### config.mk
export PLATFORM = ihp-sg13g2
export DESIGN_NAME = if_fetch_unit
export DESIGN_NICKNAME = d
export VERILOG_FILES = /design/src/rtl/riscv_pkg.sv /design/src/rtl/fetch_fifo.sv /design/src/rtl/if_fetch_unit.sv
export SDC_FILE = /design/constraint.sdc
export NUM_CORES = 1
export LEC_CHECK = 0
export BUFFER_PORTS_ARGS = -buffer_cell sg13g2_buf_2
export CAP_MARGIN = 40
export CORE_ASPECT_RATIO = 1.5
export CORE_MARGIN = 20
export CORE_UTILIZATION = 45
export DETAILED_ROUTE_END_ITERATION = 6
export GPL_ROUTABILITY_DRIVEN = 0
export PLACE_DENSITY = 0.67
export SLEW_MARGIN = 10
export SYNTH_ARGS = -nofsm -noshare
export SYNTH_HDL_FRONTEND = slang
export SYNTH_SLANG_ARGS = --single-unit
### constraint.sdc
create_clock -name clk_i -period 1.73 [get_ports clk_i]
set_clock_uncertainty 0.1 [all_clocks]
set_input_delay 0.0865 -clock clk_i [delete_from_list [all_inputs] [get_ports clk_i]]
set_output_delay 0.0865 -clock clk_i [all_outputs]
set_load 0.005 [all_outputs]
### src/rtl/riscv_pkg.sv
// Shared fetch-side types and constants.
// Used by the fetch stage and its buffer.
package riscv_pkg;

  localparam logic [6:0]  OPC_BRANCH       = 7'b1100011;
  localparam logic [31:0] INST_NOP_BUBBLE  = 32'h0;
  localparam logic [31:0] RESET_PC_DEFAULT = 32'h0;

  typedef struct packed {
    logic [31:0] pc;
    logic [31:0] inst;
  } fetch_entry_t;

  // B-type immediate bits [12:1]; zero for non-branch opcodes
  function automatic logic [11:0] b_imm(
    input logic [31:0] i
  );
    logic [11:0] r;
    r = 12'h0;
    if (i[6:0] == OPC_BRANCH) begin
      r = {i[31], i[7], i[30:25], i[11:8]};
    end
    return r;
  endfunction

endpackage

### src/rtl/fetch_fifo.sv
// Synchronous FIFO of fetch entries.
// Flush wins over push/pop; push on full allowed with pop.
module fetch_fifo
  import riscv_pkg::*;
#(
  parameter  int DEPTH = 2,
  localparam int AW    = $clog2(DEPTH),
  localparam int CW    = AW + 1
) (
  input  logic          clk_i,
  input  logic          rst_i,
  input  logic          flush_i,
  input  logic          push_i,
  input  fetch_entry_t  entry_i,
  input  logic          pop_i,
  output fetch_entry_t  entry_o,
  output logic [CW-1:0] count_o,
  output logic          full_o,
  output logic          empty_o
);

  fetch_entry_t  mem_q [DEPTH];
  logic [AW-1:0] wr_q, wr_d;
  logic [AW-1:0] rd_q, rd_d;
  logic [CW-1:0] cnt_q, cnt_d;
  logic          do_push;
  logic          do_pop;

  assign full_o  = (cnt_q == CW'(DEPTH));
  assign empty_o = (cnt_q == '0);
  assign count_o = cnt_q;
  assign entry_o = mem_q[rd_q];

  assign do_pop  = pop_i && !empty_o;
  assign do_push = push_i && (!full_o || do_pop);

  always_comb begin
    wr_d  = wr_q;
    rd_d  = rd_q;
    cnt_d = cnt_q;
    if (flush_i) begin
      wr_d  = '0;
      rd_d  = '0;
      cnt_d = '0;
    end else begin
      if (do_push) wr_d = wr_q + AW'(1);
      if (do_pop)  rd_d = rd_q + AW'(1);
      cnt_d = cnt_q + CW'(do_push) - CW'(do_pop);
    end
  end

  always_ff @(posedge clk_i) begin
    if (rst_i) begin
      wr_q  <= '0;
      rd_q  <= '0;
      cnt_q <= '0;
    end else begin
      wr_q  <= wr_d;
      rd_q  <= rd_d;
      cnt_q <= cnt_d;
    end
  end

  always_ff @(posedge clk_i) begin
    if (do_push && !flush_i) begin
      mem_q[wr_q] <= entry_i;
    end
  end

endmodule

### src/rtl/if_fetch_unit.sv
// Instruction fetch stage feeding the IF/ID register.
// One outstanding imem request, buffered responses, redirect flush.
module if_fetch_unit
  import riscv_pkg::*;
#(
  parameter logic [31:0] RESET_PC   = RESET_PC_DEFAULT,
  parameter int          FIFO_DEPTH = 2
) (
  input  logic        clk_i,
  input  logic        rst_i,
  input  logic        start_i,
  input  logic        hazard_i,
  input  logic        redirect_i,
  input  logic [31:0] redirect_pc_i,
  output logic        imem_req_o,
  output logic [31:0] imem_addr_o,
  input  logic        imem_gnt_i,
  input  logic        imem_rvalid_i,
  input  logic [31:0] imem_rdata_i,
  output logic        valid_o,
  output logic [31:0] pc_o,
  output logic [31:0] inst_o,
  output logic [11:0] pcIm_o
);

  localparam int CW = $clog2(FIFO_DEPTH) + 1;

  logic [31:0] fpc_q, fpc_d;
  logic [31:0] req_pc_q, req_pc_d;
  logic        out_q, out_d;
  logic        drop_q, drop_d;
  logic        hold_q, hold_d;
  logic [31:0] hold_addr_q, hold_addr_d;
  logic        stale_q, stale_d;

  fetch_entry_t  head;
  fetch_entry_t  push_entry;
  logic [CW-1:0] count;
  logic          full;
  logic          empty;
  logic          push;
  logic          pop;

  logic          resp;
  logic          out_busy;
  logic          incoming;
  logic [CW:0]   used;
  logic [CW:0]   lim;
  logic          credit_ok;
  logic          issue_new;
  logic          gnt_fire;
  logic          stale_fire;

  assign resp     = imem_rvalid_i && out_q;
  assign out_busy = out_q && !imem_rvalid_i;
  assign incoming = resp && !drop_q;

  assign valid_o  = !empty && !redirect_i && !rst_i;
  assign pop      = valid_o && !hazard_i;
  assign push     = incoming && !redirect_i;

  // buffer slots still free once this cycle's push/pop settle
  assign used      = {1'b0, count} + (CW+1)'(incoming);
  assign lim       = (CW+1)'(FIFO_DEPTH) + (CW+1)'(pop);
  assign credit_ok = (used < lim) && (!full || pop);

  assign issue_new  = start_i && !hold_q && !out_busy && credit_ok;
  assign imem_req_o = !rst_i && (hold_q || issue_new);
  assign imem_addr_o = hold_q ? hold_addr_q : fpc_q;

  assign gnt_fire   = imem_req_o && imem_gnt_i;
  assign stale_fire = gnt_fire && hold_q && stale_q;

  assign push_entry = '{pc: req_pc_q, inst: imem_rdata_i};

  fetch_fifo #(
    .DEPTH (FIFO_DEPTH)
  ) u_fifo (
    .clk_i   (clk_i),
    .rst_i   (rst_i),
    .flush_i (redirect_i),
    .push_i  (push),
    .entry_i (push_entry),
    .pop_i   (pop),
    .entry_o (head),
    .count_o (count),
    .full_o  (full),
    .empty_o (empty)
  );

  always_comb begin
    fpc_d = fpc_q;
    if (gnt_fire && !(hold_q && stale_q)) begin
      fpc_d = fpc_q + 32'd4;
    end
    if (redirect_i) begin
      fpc_d = redirect_pc_i & ~32'd3;
    end
  end

  always_comb begin
    req_pc_d = gnt_fire ? imem_addr_o : req_pc_q;
    out_d    = out_q;
    if (resp)     out_d = 1'b0;
    if (gnt_fire) out_d = 1'b1;
  end

  // a stale request keeps exactly one response marked for discard
  always_comb begin
    drop_d = drop_q;
    if (resp)       drop_d = 1'b0;
    if (stale_fire) drop_d = 1'b1;
    if (redirect_i && (out_busy || gnt_fire)) begin
      drop_d = 1'b1;
    end
  end

  always_comb begin
    hold_d      = imem_req_o && !imem_gnt_i;
    hold_addr_d = imem_addr_o;
    stale_d     = hold_d &&
                  ((hold_q && stale_q) || redirect_i);
  end

  always_ff @(posedge clk_i) begin
    if (rst_i) begin
      fpc_q       <= RESET_PC;
      req_pc_q    <= RESET_PC;
      out_q       <= 1'b0;
      drop_q      <= 1'b0;
      hold_q      <= 1'b0;
      hold_addr_q <= RESET_PC;
      stale_q     <= 1'b0;
    end else begin
      fpc_q       <= fpc_d;
      req_pc_q    <= req_pc_d;
      out_q       <= out_d;
      drop_q      <= drop_d;
      hold_q      <= hold_d;
      hold_addr_q <= hold_addr_d;
      stale_q     <= stale_d;
    end
  end

  assign pc_o   = valid_o ? head.pc : fpc_q;
  assign inst_o = valid_o ? head.inst : INST_NOP_BUBBLE;
  assign pcIm_o = b_imm(inst_o);

endmodule

==> results of run 1 <==
## layout by cell type, fill, tap and decap left out, types with 2 or more instances in the layout
cell / netlist / layout
sg13g2_tiehi: 1 / 231
sg13g2_dfrbpq_1: 231 / 230
sg13g2_buf_2: 20 / 199
sg13g2_mux2_1: 173 / 173
sg13g2_buf_1: 58 / 98
sg13g2_nor2_1: 86 / 86
sg13g2_and2_1: 82 / 82
sg13g2_nand2_1: 79 / 79
sg13g2_a21oi_1: 79 / 79
sg13g2_o21ai_1: 76 / 76
sg13g2_dlygate4sd3_1: 0 / 66
sg13g2_buf_16: 0 / 32
sg13g2_nor2b_1: 29 / 29
sg13g2_nor3_1: 28 / 27
sg13g2_inv_1: 23 / 23
sg13g2_buf_4: 8 / 16
sg13g2_nand3_1: 14 / 14
sg13g2_nor4_1: 14 / 14
sg13g2_buf_8: 6 / 13
sg13g2_and4_1: 12 / 12
sg13g2_xnor2_1: 11 / 11
sg13g2_or2_1: 10 / 10
sg13g2_nand4_1: 9 / 9
sg13g2_a221oi_1: 7 / 7
sg13g2_a21o_1: 7 / 7
sg13g2_nand2b_1: 5 / 5
sg13g2_xor2_1: 4 / 4
sg13g2_nand3b_1: 3 / 3
sg13g2_nor4_2: 3 / 3
sg13g2_and3_1: 3 / 3
sg13g2_a22oi_1: 3 / 3
sg13g2_or4_1: 3 / 3
sg13g2_a21oi_2: 2 / 2
## critical path: stages
cell,delay (ps)
sg13g2_dlygate4sd3_1,360
sg13g2_buf_2,90
sg13g2_nand3b_1,170
sg13g2_or3_1,200
sg13g2_a221oi_1,150
sg13g2_buf_2,130
sg13g2_nand3b_1,150
sg13g2_buf_1,200
sg13g2_nand3_1,110
sg13g2_o21ai_1,50
## how the worst min path moves through the flow
stage | from | endpoint | depth (start not counted)
finish | redirect_i | fpc_q[18]$_SDFFE_PP0P_ | 4
global route | redirect_i | fpc_q[18]$_SDFFE_PP0P_ | 4
CTS | redirect_i | fpc_q[18]$_SDFFE_PP0P_ | 4
detailed placement | imem_gnt_i | hold_q$_SDFF_PP0_ | 2
global placement | imem_gnt_i | hold_q$_SDFF_PP0_ | 2
floorplan | imem_gnt_i | hold_q$_SDFF_PP0_ | 1
## registers in the layout (all words and copies together) (netlist names), 2 cells and up, named ones only
signal,flops
req_pc_q,32
hold_addr_q,32
fpc_q,30
u_fifo.mem_q,128
u_fifo.count_o,2
## per-stage QoR
stage	utilization	worst slack (ps)	TNS, ps	cells	power [W]
final	0.604	73.8	0	1656	0.0137
after global routing	0.604	-21.1	-99.6	1656	0.0141
after CTS	0.600	1.18	0	1642	0.0138
after detailed placement	0.539	13.5	0	1533	0.00902
after global placement	0.539	67.1	0	1533	0.00899
after floorplan	-	239	0	1323	0.00868
## per-layer routing
metal / routed length, um / track usage
Metal5: 1 / 0
Metal4: 1220 / 0
Metal3: 18500 / 0.131
Metal2: 22500 / 0.211
## logic make-up after synthesis
kind of cell / share of synthesized area
other: 0.000350
XOR/XNOR: 0.0105
buffers and inverters: 0.0476
AO/OA/AOI/OAI: 0.0801
flip-flops: 0.546
multiplexers: 0.152
AND/OR/NAND/NOR: 0.163
## repair_timing
item / 4_1_cts / 5_1_grt
setup endpoints to repair: 20 / 111
pin swaps: 1 / 7
setup buffers: 1 / 14
resized for setup: 1 / 18
endpoints found under the hold margin: 100 / 0
hold buffers: 66 / 0
## final cells by class
type | instances | area, um2
Multi-Input combinational cell | 746 | 8410
Clock inverter | 1 | 5.44
Clock buffer | 41 | 1660
Timing Repair Buffer | 383 | 3920
Fill cell | 2259 | 17800
Tie cell | 231 | 1680
Sequential cell | 231 | 11300
Inverter | 23 | 127
## report_power, final
group	total, W	internal [W]	switching, W
Combinational	0.00110	0.000627	0.000471
Sequential	0.00796	0.00780	0.000161
Clock	0.00464	0.00307	0.00157
==> metrics.log, run 1 <==
INFO  metric status = finished, final reports clean
INFO  metric reg2reg_to = req_pc_q[1]$_SDFFE_PP0P_
INFO  metric period_needed = 1660 ps
INFO  metric dr_total_vias = just over 9000
INFO  metric core.rowCount = a little under 70
INFO  metric synth-main-ff-cell = sg13g2_dfrbpq_1
INFO  metric route.final.wire_length = 42.2 mm
INFO  metric worst_ep_required_time = ~1800 ps
INFO  metric critPathMaxFanout = 8
INFO  metric router_iterations_before_antenna_repair = 4
INFO  metric tritoncts_num_sinks = roughly 230
INFO  metric power_density = 505 mW/mm2
INFO  metric synth_top_cells_by_count = 231 x sg13g2_dfrbpq_1, 173 x sg13g2_mux2_1, 86 x sg13g2_nor2_1, 82 x sg13g2_and2_1
INFO  metric netlist_instances = about 1100
INFO  metric hp-class = primary input to flip-flop
INFO  metric place.port_buffers = between 150 and 200
INFO  metric final_nets = between 1500 and 2000
INFO  metric synth_top_cell_area_share = 0.546
INFO  metric detailed_place.area = approximately 0.024 mm2
INFO  metric leakage_power_figure = 1300 nW
INFO  metric drtIter0Drc = between 300 and 400
INFO  metric first_global_vias = ~9400
INFO  metric number_of_max_cap_violations = 0
INFO  metric post_synth.cell_area_avg = 19.0 um2
INFO  metric die_height = about 300 um
INFO  metric criticalPathCategory = primary input to flip-flop
INFO  metric finalHoldViolations = 0
INFO  metric detail-route-antenna-nets = 0
INFO  metric setup.reg_to_reg.worst_slack = between 100 and 150 ps
INFO  metric timing_worst_slew_pin_value = 316 ps
INFO  metric finalInstanceArea = about 0.027 mm2
INFO  metric ff2ff_path_depth = 8
INFO  metric tapcell.inserted = 0
INFO  metric grt_remaining_overflow = 0
INFO  metric post_drt_via_cell_ratio = 5.53
INFO  metric core_region_area = 0.0449 mm2
INFO  metric synth_most_common_cell = sg13g2_dfrbpq_1
INFO  metric worst_slew_margin_rel = 0.874
INFO  metric max-clock-path-buffers = 3
INFO  metric timing.rr.start = out_q$_SDFFE_PP0P_
INFO  metric cts_tree = done
INFO  metric seq_area_frac_synth = 0.546
INFO  metric detail_routed_net_length_per_standard_cell = between 20 and 30 um
INFO  metric worst_setup_hold_path_clk_slew = approximately 30 ps
INFO  metric layout-drive-gt1-share = 0.164
INFO  metric endpoint = req_pc_q[1]$_SDFFE_PP0P_
INFO  metric post-dp-hpwl = 32.6 mm
INFO  metric grt.total_usage = 0.0839
INFO  metric hold_slack = approximately 27 ps
INFO  metric area_delta_synth_final = 30.9%
INFO  metric yosys.cell_types.count = 35
INFO  metric htree_num_levels = 3
INFO  metric grt_first_pass_wirelength = about 64 mm
INFO  metric report.final.setup_viol = 0
INFO  metric final-max-slew-violation-count = 0
INFO  metric ios = around 180
INFO  metric drc_violations_left = 0
INFO  metric synth-warning-count = 1
INFO  metric grt_start_max_net_pins = 9
INFO  metric clk_latency = 290 ps
INFO  metric fmax = a little over 0.6 GHz
INFO  metric worst_setup_path_start_kind = primary input
INFO  metric root_buffer = sg13g2_buf_8
INFO  metric die_width = between 200 and 250 um
INFO  metric synth_top_area_cell = sg13g2_dfrbpq_1
INFO  metric final_min_period_over_clock_period = 0.957
INFO  metric ys_seq_elements = 231
INFO  metric fanout_violations = 0
INFO  metric critical_path.startpoint = imem_rvalid_i
INFO  metric worst-endpoint-arrival = around 1700 ps
INFO  metric initial_antenna_violation_count = 0
INFO  metric design.die.area = between 0.06 and 0.07 mm2
INFO  metric main_area_contributors_after_synthesis = sg13g2_dfrbpq_1 55%, sg13g2_mux2_1 15%, sg13g2_and2_1 3.6%
INFO  metric initial_utilization = 0.461
INFO  metric netlist_area = between 0.02 and 0.025 mm2
INFO  metric tritoncts.num_buffers = 38
INFO  metric worst_setup_path_end_kind = flip-flop
INFO  metric num_antenna_cells = 0
INFO  metric vdd_drop_max = about 7600 uV
Power figures use the tool's default switching activity.
==> run 2: changes to the inputs <==
--- a/config.mk
+++ b/config.mk
@@ -13,6 +13,7 @@
 export DETAILED_ROUTE_END_ITERATION = 6
 export GPL_ROUTABILITY_DRIVEN = 0
 export PLACE_DENSITY = 0.67
+export RECOVER_POWER = 50
 export SLEW_MARGIN = 10
 export SYNTH_ARGS = -nofsm -noshare
 export SYNTH_HDL_FRONTEND = slang
==> metrics.log, run 2 (synthesis gave the netlist of run 1 again) <==
INFO  metric critPathMaxFanout = 8 (unchanged)
INFO  metric grt_util_metal2 = 0.211 (unchanged)
INFO  metric finalHoldViolations = 0 (unchanged)
INFO  metric route.final.wire_length = 42.2 mm (about the same)
INFO  metric worst_setup_path_start_kind = primary input
INFO  metric power.switching = 0.00221 W (about the same)
INFO  metric setup.reg_to_reg.worst_slack = 100 ps (about the same)
INFO  metric ios = 181 (unchanged)
INFO  metric post_drt_via_cell_ratio = 5.52 (about the same)
INFO  metric mostFrequentLayoutCell = sg13g2_tiehi
INFO  metric dr_total_vias = 9148 (-0.076%)
INFO  metric max-clock-path-buffers = 3 (unchanged)
INFO  metric fanout_violations = 0 (unchanged)
INFO  metric num_antenna_cells = 0 (unchanged)
INFO  metric design.die.area = 0.0652 mm2 (unchanged)
INFO  metric power.share.switching = 0.161 (about the same)
INFO  metric initial_utilization = 0.461 (unchanged)
INFO  metric leakage_power_figure = 1300 nW (about the same)
INFO  metric status = finished, final reports clean
INFO  metric root_buffer = sg13g2_buf_8
INFO  metric ff2ff_path_depth = 8 (unchanged)
INFO  metric fin_util = 0.604 (about the same)
INFO  metric initial_antenna_violation_count = 0 (unchanged)
INFO  metric hold_slack = 26.7 ps (-0.220 ps)
INFO  metric worst_hold_path.num_cells = 4 (unchanged)
INFO  metric power_density = 505 mW/mm2 (about the same)
INFO  metric final_nets = 1725 (unchanged)
INFO  metric timing.rr.start = out_q$_SDFFE_PP0P_
INFO  metric tns = 0 ps (unchanged)
INFO  metric period_needed = 1670 ps (+9.63 ps)
INFO  metric largest_register_ff_count = 128 (unchanged)
INFO  metric max_flop_register = u_fifo.mem_q
INFO  metric fillerInstances = 2261 (+0.089%)
INFO  metric reg2reg_to = req_pc_q[1]$_SDFFE_PP0P_
INFO  metric timing_worst_slew_pin_value = 316 ps (-0.0474 ps)
INFO  metric hp-class = primary input to flip-flop
INFO  metric detail_routed_net_length_per_standard_cell = 25.5 um (about the same)
INFO  metric power.total = 0.0137 W (unchanged)
INFO  metric final-max-slew-violation-count = 0 (unchanged)
INFO  metric die_width = 215 um (unchanged)
INFO  metric detail-route-antenna-nets = 0 (unchanged)
INFO  metric report.final.setup_viol = 0 (unchanged)
INFO  metric htree_num_levels = 3 (unchanged)
INFO  metric p_comb_frac = 0.080 (about the same)
INFO  metric area_delta_synth_final = 30.9% (about the same)
INFO  metric grt_first_pass_wirelength = 64.1 mm (unchanged)
INFO  metric core_region_area = 0.0449 mm2 (unchanged)
INFO  metric die_height = 303 um (unchanged)
INFO  metric worst-endpoint-arrival = 1720 ps (about the same)
INFO  metric post-dp-hpwl = 32.6 mm (unchanged)
INFO  metric first_global_vias = 9433 (unchanged)
INFO  metric core.rowCount = 68 (unchanged)
INFO  metric intPower = 0.0115 W (about the same)
INFO  metric layout-drive-gt1-share = 0.162 (-0.00121)
INFO  metric grt.total_usage = 0.0839 (unchanged)
INFO  metric worst_ep_required_time = 1780 ps (about the same)
INFO  metric gr-usage-metal4 = 0 (unchanged)
INFO  metric worst_slew_margin_rel = 0.874 (about the same)
INFO  metric final_min_period_over_clock_period = 0.963 (+0.00556)
INFO  metric vdd_drop_max = 7630 uV (about the same)
INFO  metric multiInputGateArea = 0.00841 mm2 (unchanged)
INFO  metric place.port_buffers = 178 (unchanged)
INFO  metric grt_remaining_overflow = 0 (unchanged)
INFO  metric finalInstanceArea = 0.0271 mm2 (about the same)
INFO  metric clock_power_share = 0.339 (about the same)
INFO  metric tritoncts.num_buffers = 38 (unchanged)
INFO  metric detailed_place.area = 0.0242 mm2 (unchanged)
INFO  metric worst_setup_hold_path_clk_slew = 20 ps (about the same)
INFO  metric tritoncts_num_sinks = 231 (unchanged)
INFO  metric pwr-share-seq = 0.581 (about the same)
INFO  metric hold_end = fpc_q[18]$_SDFFE_PP0P_
INFO  metric clk_latency = 290 ps (about the same)
INFO  metric drtIter0Drc = 397 (+0.25%)
INFO  metric most_frequent_cells_in_the_layout = 231 x sg13g2_tiehi, 230 x sg13g2_dfrbpq_1, 197 x sg13g2_buf_2
INFO  metric largest_registers = u_fifo.mem_q: 128 flops, hold_addr_q: 32 flops, req_pc_q: 32 flops
INFO  metric gr-max-usage-layer = Metal2
INFO  metric router_iterations_before_antenna_repair = 4 (unchanged)
INFO  metric min_from = redirect_i
INFO  metric tapcell.inserted = 0 (unchanged)
INFO  metric worst_setup_path_end_kind = flip-flop
INFO  metric drc_violations_left = 0 (unchanged)
INFO  metric fmax = 0.600 GHz (-0.58%)
INFO  metric ff_latch_area = 0.0113 mm2 (unchanged)
INFO  metric criticalPathCategory = primary input to flip-flop
INFO  metric grt_start_max_net_pins = 9 (unchanged)
INFO  metric grtUsagemetal3 = 0.131 (unchanged)
INFO  metric number_of_max_cap_violations = 0 (unchanged)
INFO  metric cts_tree = done
## run 2: cell types whose count changed in the layout (fill, tap and decap cells not counted)
cell | before | now
sg13g2_buf_1 | 98 | 100
sg13g2_buf_2 | 199 | 197
## run 2: worst max path at each step
stage / start / endpoint / slack [ps] / cells after the start
6_report: imem_rvalid_i / req_pc_q[1]$_SDFFE_PP0P_ / 60 / 10
5_1_grt: hazard_i / req_pc_q[24]$_SDFFE_PP0P_ / -20 / 11
4_1_cts: hold_q$_SDFF_PP0_ / imem_addr_o[24] / 1 / 5
3_5_place_dp: fpc_q[8]$_SDFFE_PP0P_ / fpc_q[26]$_SDFFE_PP0P_ / 10 / 6
3_3_place_gp: fpc_q[8]$_SDFFE_PP0P_ / fpc_q[26]$_SDFFE_PP0P_ / 70 / 6
2_1_floorplan: fpc_q[3]$_SDFFE_PP0P_ / fpc_q[31]$_SDFFE_PP0P_ / 240 / 8
## run 2: power groups by stage
stage                     Combinational (W)  Sequential, W  Clock (W)
after global placement             0.000985        0.00801          0
after CTS                           0.00110        0.00796    0.00469
final                               0.00110        0.00796    0.00464
after detailed placement           0.000996        0.00802          0
after floorplan                    0.000718        0.00796          0
after global routing                0.00121        0.00800    0.00488
## run 2: area by class of cell
type	instances	area share
clock buffer	41	0.0613
clock inverter	1	0.000201
inverter	23	0.00468
multi-input combinational	746	0.310
sequential	231	0.417
tie	231	0.0618
timing repair buffer	383	0.144
## run 2: per-stage QoR
step                      worst slack [ps]  instances
after floorplan                        239       1323
after global placement                67.1       1533
after detailed placement              13.5       1533
after CTS                             1.18       1642
after global routing                 -21.1       1656
final                                 64.2       1656
## run 2: metal layers
layer   part of all wire  wire length (um)
Metal3              0.44             18500
Metal4             0.027              1120
Metal5          0.000024                 1
Metal2              0.54             22600
## run 2: critical path: stages
cell and delay, ps:
sg13g2_dlygate4sd3_1 360, sg13g2_buf_2 90, sg13g2_nand3b_1 170, sg13g2_or3_1 200
sg13g2_a221oi_1 160, sg13g2_buf_2 140, sg13g2_nand3b_1 150, sg13g2_buf_1 200
sg13g2_nand3_1 120, sg13g2_o21ai_1 50
## run 2: repair_timing
item | CTS | global route
resized for setup | 1 | 18
pin swaps | 1 | 7
hold endpoints to repair | 100 | 0
setup endpoints to repair | 20 | 111
hold buffers | 66 | 0
setup buffers | 1 | 14
==> run 3: changes to the inputs <==
--- a/config.mk
+++ b/config.mk
@@ -14,6 +14,7 @@
 export GPL_ROUTABILITY_DRIVEN = 0
 export PLACE_DENSITY = 0.67
 export RECOVER_POWER = 50
+export SETUP_SLACK_MARGIN = 0.15
 export SLEW_MARGIN = 10
 export SYNTH_ARGS = -nofsm -noshare
 export SYNTH_HDL_FRONTEND = slang
==> constraint.sdc (replaced) <==
create_clock -name clk_i -period 1.73 [get_ports clk_i]
set_clock_uncertainty 0.1 [all_clocks]
set_input_delay 0.0865 -clock clk_i [delete_from_list [all_inputs] [get_ports clk_i]]
set_output_delay 0.0865 -clock clk_i [all_outputs]
set_load 0.1 [all_outputs]
==> metrics.log, run 3 (synthesis gave the netlist of run 1 again) <==
INFO  metric finalHoldViolations = 0 (unchanged)
INFO  metric tritoncts.num_buffers = 38 (unchanged)
INFO  metric unrepaired_setup_endpoints_after_global_routing = yes
INFO  metric critPathMaxFanout = 8 (unchanged)
INFO  metric root_buffer = sg13g2_buf_8
INFO  metric status = finished, final reports clean
INFO  metric grt_start_max_net_pins = 9 (unchanged)
INFO  metric post_drt_via_cell_ratio = 5.56 (+0.66%)
INFO  metric largest_registers = u_fifo.mem_q: 128 flops, hold_addr_q: 32 flops, req_pc_q: 32 flops
INFO  metric drtIter0Drc = 498 (+25%)
INFO  metric grt_first_pass_wirelength = 69.1 mm (+7.8%)
INFO  metric router_iterations_before_antenna_repair = 4 (unchanged)
INFO  metric first_global_vias = 9523 (+0.95%)
INFO  metric fmax = 0.616 GHz (+2.6%)
INFO  metric max_flop_register = u_fifo.mem_q
INFO  metric tns = 0 ps (unchanged)
INFO  metric worst_setup_hold_path_clk_slew = 20 ps (about the same)
INFO  metric tapcell.inserted = 0 (unchanged)
INFO  metric routed-wl-metal4 = 1.28 mm (+14%)
INFO  metric design.die.area = 0.0652 mm2 (unchanged)
INFO  metric cts_tree = done
INFO  metric hp-class = primary input to flip-flop
INFO  metric timing.rr.start = u_fifo.count_o[0]$_SDFF_PP0_
INFO  metric worst_setup_path_start_kind = flip-flop
INFO  metric grt.total_usage = 0.0916 (+0.00765)
INFO  metric number_of_max_cap_violations = 0 (unchanged)
INFO  metric initial_antenna_violation_count = 0 (unchanged)
INFO  metric fin_util = 0.698 (+0.0945)
INFO  metric area_delta_synth_final = 51.4%
INFO  metric final-max-slew-violation-count = 0 (unchanged)
INFO  metric place.port_buffers = 178 (unchanged)
INFO  metric worst_ep_required_time = 1540 ps (-240 ps)
INFO  metric initial_utilization = 0.461 (unchanged)
INFO  metric power_density = 459 mW/mm2 (-9.1%)
INFO  metric die_height = 303 um (unchanged)
INFO  metric vdd_drop_max = 10900 uV (+43%)
INFO  metric final_nets = 1776 (+3.0%)
INFO  metric worst_setup_path_end_kind = output port
INFO  metric report.final.setup_viol = 0 (unchanged)
INFO  metric core.rowCount = 68 (unchanged)
INFO  metric criticalPathCategory = flip-flop to output port
INFO  metric leakage_power_figure = 1180 nW (-9.1%)
INFO  metric largest_register_ff_count = 128 (unchanged)
INFO  metric period_needed = 1620 ps (-41.6 ps)
INFO  metric min_from = hazard_i
INFO  metric max-clock-path-buffers = 3 (unchanged)
INFO  metric post-dp-hpwl = 34.7 mm (+6.4%)
INFO  metric timing_worst_slew_pin_value = 421 ps (+104 ps)
INFO  metric dr_wl_metal3 = 19.5 mm (+5.4%)
INFO  metric detail-route-antenna-nets = 0 (unchanged)
INFO  metric layout-drive-gt1-share = 0.244 (+0.0818)
INFO  metric fillerInstances = 1888 (-16%)
INFO  metric core_region_area = 0.0449 mm2 (unchanged)
INFO  metric die_width = 215 um (unchanged)
INFO  metric dr_total_vias = 9492 (+3.8%)
INFO  metric clk_latency = 290 ps (about the same)
INFO  metric place_ws = 98.6 ps (+85.1 ps)
INFO  metric num_antenna_cells = 0 (unchanged)
INFO  metric ios = 181 (unchanged)
INFO  metric ff_latch_area = 0.0113 mm2 (about the same)
INFO  metric most_frequent_cells_in_the_layout = 231 x sg13g2_tiehi, 224 x sg13g2_dfrbpq_1, 173 x sg13g2_mux2_1
INFO  metric route.final.wire_length = 47.2 mm (+12%)
INFO  metric hold_slack = 44.6 ps (+17.9 ps)
INFO  metric tritoncts_num_sinks = 231 (unchanged)
INFO  metric detail_routed_net_length_per_standard_cell = 27.7 um (+8.6%)
INFO  metric worst-endpoint-arrival = 1440 ps (-280 ps)
INFO  metric final_min_period_over_clock_period = 0.939 (-0.0241)
INFO  metric grt_remaining_overflow = 0 (unchanged)
INFO  metric htree_num_levels = 3 (unchanged)
INFO  metric fanout_violations = 0 (unchanged)
INFO  metric worst_slew_margin_rel = 0.832 (-0.0415)
INFO  metric worst_setup_slack_final = 106 ps (+41.6 ps)
INFO  metric drc_violations_left = 0 (unchanged)
INFO  metric mostFrequentLayoutCell = sg13g2_tiehi
INFO  metric metal2_length = 26.5 mm (+17%)
INFO  metric multiInputGateArea = 0.00881 mm2 (+4.7%)
[run 3: routing by layer]
layer   vias to the layer above  share of wire  GRT usage
Metal3                      193           0.41      0.136
Metal5                        -        0.00021          0
Metal2                     4353           0.56      0.238
Metal4                        2          0.027    0.00152
Metal1                     4944              -          -
[run 3: what timing repair did]
action | CTS | global route
setup buffers | 8 | 37
hold buffers | 67 | 0
setup endpoints to repair | 213 | 252
resized for setup | 163 | 110
endpoints found under the hold margin | 99 | 0
pin swaps | 10 | 32
[run 3: worst max-delay path, cell delays in order (launching register included)]
cell and delay, ps:
sg13g2_dfrbpq_2 230, sg13g2_buf_1 110, sg13g2_mux2_1 190, sg13g2_nor3_2 80, sg13g2_o21ai_1 140, sg13g2_buf_4 160, sg13g2_nor2b_2 120, sg13g2_buf_16 120
[run 3: final cells by class]
| cell class | count | area share |
|---|---|---|
| Sequential cell | 231 | 0.361 |
| Multi-Input combinational cell | 746 | 0.281 |
| Timing Repair Buffer | 434 | 0.247 |
| Tie cell | 231 | 0.0535 |
| Clock buffer | 41 | 0.0530 |
| Inverter | 23 | 0.00428 |
| Clock inverter | 1 | 0.000174 |
[run 3: worst paths after layout]
check                                    to  slack [ps]  cells after the start
setup / recovery                 pcIm_o[11]         110                      7
hold reg to reg   req_pc_q[25]$_SDFFE_PP0P_         200                      2
hold / removal                    flip-flop          40                      4
setup reg to reg   req_pc_q[6]$_SDFFE_PP0P_         140                      9
[run 3: metrics by stage]
step	total power, W	area (um2)	std cells
floorplan	0.00905	22500	1323
global placement	0.00955	26800	1553
detailed placement	0.00959	26800	1553
CTS	0.0144	30500	1670
global route	0.0148	31400	1707
finish	0.0144	31400	1707
[run 3: power by group]
part	switching, W	total (W)	internal (W)
Sequential	0.000167	0.00797	0.00781
Combinational	0.000926	0.00181	0.000889
Clock	0.00156	0.00462	0.00307
